<file path="src/rtl/hbm_bender_pkg.sv">
// Shared types for the HBM maintenance scheduler: maintenance kinds and FSM states.
package hbm_bender_pkg;
  localparam int MAINT_TYPE_W = 2;

  typedef enum logic [MAINT_TYPE_W-1:0] {
    MT_REF = 2'd0,
    MT_ZQ  = 2'd1,
    MT_RD  = 2'd2
  } maint_type_e;

  typedef enum logic [1:0] {
    ST_IDLE  = 2'd0,
    ST_DRAIN = 2'd1,
    ST_ISSUE = 2'd2
  } sched_state_e;
endpackage

</file>
<file path="src/rtl/hbm_maint_timer.sv">
// Programmable periodic timer: one-cycle fire every `interval` cycles, 0 disables.
module hbm_maint_timer
  import hbm_bender_pkg::*;
#(
  parameter int CFG_W = 32
) (
  input  logic             i_clk,
  input  logic             i_rst_n,
  input  logic             i_en,
  input  logic             i_we,
  input  logic [CFG_W-1:0] i_data,
  output logic             o_fire
);
  localparam logic [CFG_W-1:0] ONE = CFG_W'(1);

  logic [CFG_W-1:0] r_ival;
  logic [CFG_W-1:0] r_cnt;
  logic             w_live;

  assign w_live = i_en && (r_ival != '0);
  assign o_fire = w_live && (r_cnt == '0);

  // A frozen or disabled timer sits at its reload value so it restarts a full period.
  always_ff @(posedge i_clk) begin
    if (!i_rst_n) begin
      r_ival <= '0;
      r_cnt  <= '0;
    end else if (i_we) begin
      r_ival <= i_data;
      r_cnt  <= i_data - ONE;
    end else if (!w_live || o_fire) begin
      r_cnt  <= r_ival - ONE;
    end else begin
      r_cnt  <= r_cnt - ONE;
    end
  end
endmodule

</file>
<file path="src/rtl/hbm_maint_scheduler.sv">
// Maintenance scheduler: REF debt, ZQ/RD pending flags, priority pick and issue FSM
// that slots maintenance between instruction sequences.
module hbm_maint_scheduler
  import hbm_bender_pkg::*;
#(
  parameter int NUM_CH      = 8,
  parameter int MAX_DEBT    = 8,
  parameter int URGENT_DEBT = 4,
  parameter int CFG_W       = 32
) (
  input  logic                      i_clk,
  input  logic                      i_rst_n,
  input  logic                      i_sched_en,
  input  logic                      i_cfg_we,
  input  logic [1:0]                i_cfg_sel,
  input  logic [CFG_W-1:0]          i_cfg_data,
  input  logic                      i_iseq_busy,
  output logic                      o_iseq_hold,
  output logic                      o_maint_req,
  output logic [MAINT_TYPE_W-1:0]   o_maint_type,
  output logic [$clog2(NUM_CH)-1:0] o_maint_ch,
  input  logic                      i_maint_ack,
  output logic [3:0]                o_ref_debt,
  output logic                      o_debt_ovf
);
  localparam int         CH_W  = $clog2(NUM_CH);
  localparam logic [3:0] MAX_D = 4'(MAX_DEBT);
  localparam logic [3:0] URG_D = 4'(URGENT_DEBT);

  sched_state_e      r_state, w_nxt;
  maint_type_e       r_type, w_pick;
  logic [CH_W-1:0]   r_ptr;
  logic [3:0]        r_debt;
  logic              r_ovf, r_zq_pend, r_rd_pend;
  logic [2:0]        w_fire, w_we;
  logic              w_ack_ok, w_ref_ack, w_zq_ack, w_rd_ack, w_any, w_urgent;

  for (genvar g = 0; g < 3; g++) begin : g_tmr
    assign w_we[g] = i_cfg_we && (i_cfg_sel == 2'(g));
    hbm_maint_timer #(.CFG_W(CFG_W)) u_tmr (
      .i_clk  (i_clk),
      .i_rst_n(i_rst_n),
      .i_en   (i_sched_en),
      .i_we   (w_we[g]),
      .i_data (i_cfg_data),
      .o_fire (w_fire[g])
    );
  end

  assign w_ack_ok  = i_maint_ack && (r_state == ST_ISSUE);
  assign w_ref_ack = w_ack_ok && (r_type == MT_REF);
  assign w_zq_ack  = w_ack_ok && (r_type == MT_ZQ);
  assign w_rd_ack  = w_ack_ok && (r_type == MT_RD);

  assign w_any    = (r_debt != '0) || r_zq_pend || r_rd_pend;
  assign w_urgent = (r_debt >= URG_D) || r_zq_pend;
  assign w_pick   = (r_debt != '0) ? MT_REF : (r_zq_pend ? MT_ZQ : MT_RD);

  always_comb begin
    w_nxt = r_state;
    case (r_state)
      ST_IDLE: begin
        if (i_sched_en && w_any) begin
          if (!i_iseq_busy)  w_nxt = ST_ISSUE;
          else if (w_urgent) w_nxt = ST_DRAIN;
        end
      end
      ST_DRAIN: if (!i_iseq_busy) w_nxt = ST_ISSUE;
      ST_ISSUE: if (i_maint_ack)  w_nxt = ST_IDLE;
      default:  w_nxt = ST_IDLE;
    endcase
  end

  always_ff @(posedge i_clk) begin
    if (!i_rst_n) begin
      r_state   <= ST_IDLE;
      r_type    <= MT_REF;
      r_ptr     <= '0;
      r_debt    <= '0;
      r_ovf     <= 1'b0;
      r_zq_pend <= 1'b0;
      r_rd_pend <= 1'b0;
    end else begin
      r_state <= w_nxt;
      if (r_state == ST_IDLE && w_nxt != ST_IDLE) r_type <= w_pick;
      if (w_ref_ack) r_ptr <= r_ptr + CH_W'(1);
      // A fire absorbed by a same-cycle ack is not an overflow.
      if (w_fire[0] && !w_ref_ack) begin
        if (r_debt == MAX_D) r_ovf  <= 1'b1;
        else                 r_debt <= r_debt + 4'd1;
      end else if (w_ref_ack && !w_fire[0]) begin
        r_debt <= r_debt - 4'd1;
      end
      r_zq_pend <= i_sched_en && (w_fire[1] || (r_zq_pend && !w_zq_ack));
      r_rd_pend <= i_sched_en && (w_fire[2] || (r_rd_pend && !w_rd_ack));
    end
  end

  assign o_iseq_hold  = (r_state != ST_IDLE);
  assign o_maint_req  = (r_state == ST_ISSUE);
  assign o_maint_type = r_type;
  assign o_maint_ch   = (r_type == MT_REF) ? r_ptr : '0;
  assign o_ref_debt   = r_debt;
  assign o_debt_ovf   = r_ovf;
endmodule

</file>
<file path="config.mk">
export PLATFORM = ihp-sg13g2
export DESIGN_NAME = hbm_maint_scheduler
export DESIGN_NICKNAME = d
export VERILOG_FILES = /design/src/rtl/hbm_bender_pkg.sv /design/src/rtl/hbm_maint_timer.sv /design/src/rtl/hbm_maint_scheduler.sv
export SDC_FILE = /design/constraint.sdc
export NUM_CORES = 1
export LEC_CHECK = 0
export BUFFER_PORTS_ARGS = -buffer_cell sg13g2_buf_4
export CAP_MARGIN = 20
export CORE_MARGIN = 35
export CORE_UTILIZATION = 45
export DETAILED_ROUTE_END_ITERATION = 12
export GPL_TIMING_DRIVEN = 0
export PLACE_DENSITY = 0.62
export SLEW_MARGIN = 20
export SYNTH_ARGS = -nofsm -noshare
export SYNTH_HDL_FRONTEND = slang
export SYNTH_SLANG_ARGS = --single-unit
export TNS_END_PERCENT = 10
</file>
<file path="constraint.sdc">
create_clock -name i_clk -period 1.8 [get_ports i_clk]
set_clock_uncertainty 0.05 [all_clocks]
set_input_delay 0.09 -clock i_clk [delete_from_list [all_inputs] [get_ports i_clk]]
set_output_delay 0.09 -clock i_clk [all_outputs]
set_load 0.005 [all_outputs]
</file>
==> results.txt <==
----------------------------------------------------
[Outcome]
  Status ... finished, violations left
  Violations in the final reports ... negative setup slack

[Cells and area]
  Number of antenna diodes ... 0
  Most common cell after layout, fill and taps aside ... nand2_1
  Count of filler cells inserted in the layout ... between 2000 and 3000
  Share of post-route cells with drive strength above 1 ... 13.3%
  Area growth from synthesis to layout ... 29.1%
  Post-route core utilization ... 59.3%
  Final net count ... ~2200
  Most frequent cells in the layout ... 270 x nand2_1, 266 x buf_1, 206 x tiehi

[Worst setup path]
  Chain of cells forming the critical path ... or4_1 -> or4_1 -> nor3_2 -> buf_1 -> nor3_1 -> buf_2 -> buf_8 -> mux2_1 -> buf_8 -> nand3b_1 -> and2_1 -> a221oi_1
  Type of origin of the critical path ... flop
  Crit end category ... flop
  Slowest cell on crit path ... or4_1
  Cell count of the worst reg-to-reg path ... 12
  Arrival time worst endpoint ... 2.17 ns
  Setup slack, reg-to-reg ... -0.26 ns
  Worst setup path class ... reg -> reg
  Critical path fanouts, max ... 6
  CP max stage delay ... 0.28 ns
  Terminus of the critical flop-to-flop path ... g_tmr[1].u_tmr.r_cnt[16]
  Reg-to-reg startpoint ... g_tmr[1].u_tmr.r_cnt[2]
  Worst Path Required ... between 1.5 and 2 ns

[STA]
  Maximum clock rate ... between 0.4 and 0.5 GHz
  Count of final hold-check violations ... 0
  Setup slack after layout ... -0.257 ns
  Final setup violation count ... 92
  Actual transition at the worst max-transition pin ... 0.570 ns
  Fraction of the cycle the final worst path needs ... 114%
  Tightest slew margin relative to the limit ... approximately 77%
  Worst hold slack across all endpoints ... 0.0485 ns
  RSZ-0062 raised after global routing ... yes
  Final period demand of the worst path ... roughly 2.1 ns
  Number of max-fanout violations in the final report ... 0
  Pins over their slew limit ... 0

[Logic synthesis]
  Largest area contributor in the synthesized netlist ... dfrbpq_1
  Sequential area share after synthesis ... roughly two fifths
  Count of distinct cell types in the synthesized netlist ... 37
  Count of synthesis-stage warnings from yosys ... 1
  Ys flop type ... dfrbpq_1
  #FFs+latches synth ... 206
  Count of mapped cells out of synthesis ... 1628
  Xor and xnor area share after synthesis ... 4.77%
  Compound-cell area share of the yosys netlist ... 14.1%
  Largest family of logic cells by synthesized area ... simple AND/OR/NAND/NOR gates
  Synth Area per Inst ... 14.8 um^2
  Combined area of all synthesized cells ... between 20000 and 25000 um^2
  Portion of netlist area occupied by mux cells ... 7.04%
  Simple-Gate Fraction of Synth Area ... between 20% and 30%
  Biggest area contributors in the synthesized netlist ... dfrbpq_1 42%, nand2_1 8.2%, a21oi_1 6.9%, mux2_1 6.8%, o21ai_1 3.7%
  Share of the synthesized area in the top cell type ... between 40% and 50%

[Clocking]
  Clock tree from TritonCTS ... done
  Clock slew seen by the registers of the worst setup and hold paths ... 0.03 ns
  Clock network latency to the later pin of the worst-skew pair ... 0.32 ns
  H-tree depth ... 2
  Root buf cell ... buf_8
  Clock buffer depth ... 3
  Number of buffers created by CTS ... 31
  Clock Sink Count ... between 200 and 250

[Min path]
  Cell count of the worst hold path ... 3
  Type of the tightest min-delay check ... in -> reg
  Hold path startpoint ... i_cfg_data[24]
  Hold worst-path end ... g_tmr[1].u_tmr.r_ival[24]

[Route]
  Routed length per instance ... 36.2 um
  Router iterations before antenna repair ... 5
  Total via count in the routed design ... 14100
  Number of nets with antenna violations after detailed routing ... 0
  Ratio of routed vias to standard cells ... 6.58
  Detailed router's first-iteration violation count ... 1121
  Total length of routed wires ... 77.3 mm
  Final routed DRC violation total ... 0

[Floorplan]
  Horizontal die dimension ... between 300 and 400 um
  Effective utilization at floorplan ... between 40 and 50%
  Core region area ... 52400 um^2
  Die H ... between 300 and 400 um
  Die area ... 90700 um^2
  Total number of tap cells ... 0
  Total I/O pin count ... 52
  Total number of placement rows ... 60

[Placed design]
  Count of buffers from port buffering ... 27
  Final weighted congestion of routability-driven global placement ... 0.514
  Placement-stage worst setup slack ... -1.05 ns
  HPWL after detailed placement ... 56.6 mm

[Flow run]
  Number of maximum-capacitance violations ... 0

[Power and ir drop]
  Leak Pwr ... 1520 nW
  Total power of the final layout ... 14.2 mW
  Maximum resistive drop on vdd ... 17.5 mV
  Power density over the cells ... 457 nW/um^2

[GRT]
  Overall overflow remaining after global route ... 0
  Wire length of the first global-routing pass ... about 110 mm
  Largest net degree at the start of global routing ... 9
  Antenna violations before repair ... 0
  Gr usage total ... 10.8%
  Via count of the first global-routing pass ... between 10000 and 15000

----------------------------------------------------
per-layer routing:
| layer | global-route usage, % | routed length (um) | vias up |
|---|---|---|---|
| Metal5 | 0.0152 | 293 | - |
| Metal4 | 1.35 | 7720 | 36 |
| Metal3 | 17.6 | 34400 | 786 |
| Metal2 | 25.3 | 34900 | 6625 |
| Metal1 | - | - | 6634 |
where the power goes:
group,internal [mW],switching (mW)
registers,6.73,0.223
logic,1.63,1.76
clock network,2.45,1.42
total,10.8,3.41
flip-flops by register name (all words and copies together) (netlist names):
name and flops:
r_zq_pend 1, g_tmr.u_tmr.r_cnt 96, o_maint_type 2, o_ref_debt 4
g_tmr.u_tmr.r_ival 96, o_debt_ovf 1, r_state 2, r_rd_pend 1
r_ptr 3
worst max-delay path by stage:
stage	cells after the start	startpoint	slack, ns	end
final	12	g_tmr[1].u_tmr.r_cnt[2]	-0.26	g_tmr[1].u_tmr.r_cnt[16]
after detailed placement	12	g_tmr[2].u_tmr.r_cnt[26]	-1.05	g_tmr[2].u_tmr.r_cnt[13]
after global routing	12	g_tmr[1].u_tmr.r_cnt[2]	-0.34	g_tmr[1].u_tmr.r_cnt[27]
after global placement	10	g_tmr[2].u_tmr.r_cnt[26]	-0.68	g_tmr[2].u_tmr.r_cnt[16]
after CTS	21	g_tmr[0].u_tmr.r_ival[23]	-0.18	g_tmr[0].u_tmr.r_cnt[23]
after floorplan	14	g_tmr[0].u_tmr.r_ival[0]	-0.03	g_tmr[0].u_tmr.r_cnt[22]
worst max-delay path: cells and delay by family (launching register included):
kind                   cells  cell delay [ns]
AND/OR/NAND/NOR            6             1.02
buffers and inverters      4             0.39
flip-flops                 1             0.18
multiplexers               1             0.15
AO/OA/AOI/OAI              1             0.12
Yosys cell counts (18+ instances only):
cell type and instances:
nand2_1 273, dfrbpq_1 206, a21oi_1 184, buf_1 122, nor2_1 119, o21ai_1 99
mux2_1 90, nor3_1 64, and2_1 40, nand3_1 40, xnor2_1 40, nor4_1 39
xor2_1 39, nor2b_1 32, a221oi_1 31, nand2b_1 31, inv_1 22, nand3b_1 21
a21o_1 19, buf_2 18
cell families (layout without fill, tap and decap cells):
logic type / count (synthesis) / after routing
compound gates: 345 / 345
xor+xnor: 79 / 79
buf+inv: 169 / 475
flops: 206 / 206
mux: 93 / 93
other cells: 1 / 206
simple gates: 735 / 735
through the flow:
step                TNS [ns]  instances  area (um^2)
detailed placement    -82.01       1945        26600
global route          -18.36       2139        31100
CTS                    -3.90       2105        30400
global placement      -43.33       1860        26000
finish                -10.62       2139        31100
floorplan             -0.185       1833        25600
layout make-up:
type	count	area [um^2]	share of cell area [%]
clock buffers	33	1390	4.47
inverters	22	122	0.391
plain buffers	133	1570	5.07
tie cells	206	1500	4.81
flip-flops and latches	206	10200	32.7
clock inverters	1	7.26	0.0234
multi-input cells	1252	13100	42.2
repair buffers	286	3230	10.4
repair_timing:
action,in CTS,in global routing
setup buffers,124,41
hold endpoints to repair,46,0
gates resized for setup,194,59
pin swaps,83,51
hold buffers,17,0
endpoints found under the setup margin,100,106
(Power assumes the default switching activity.)
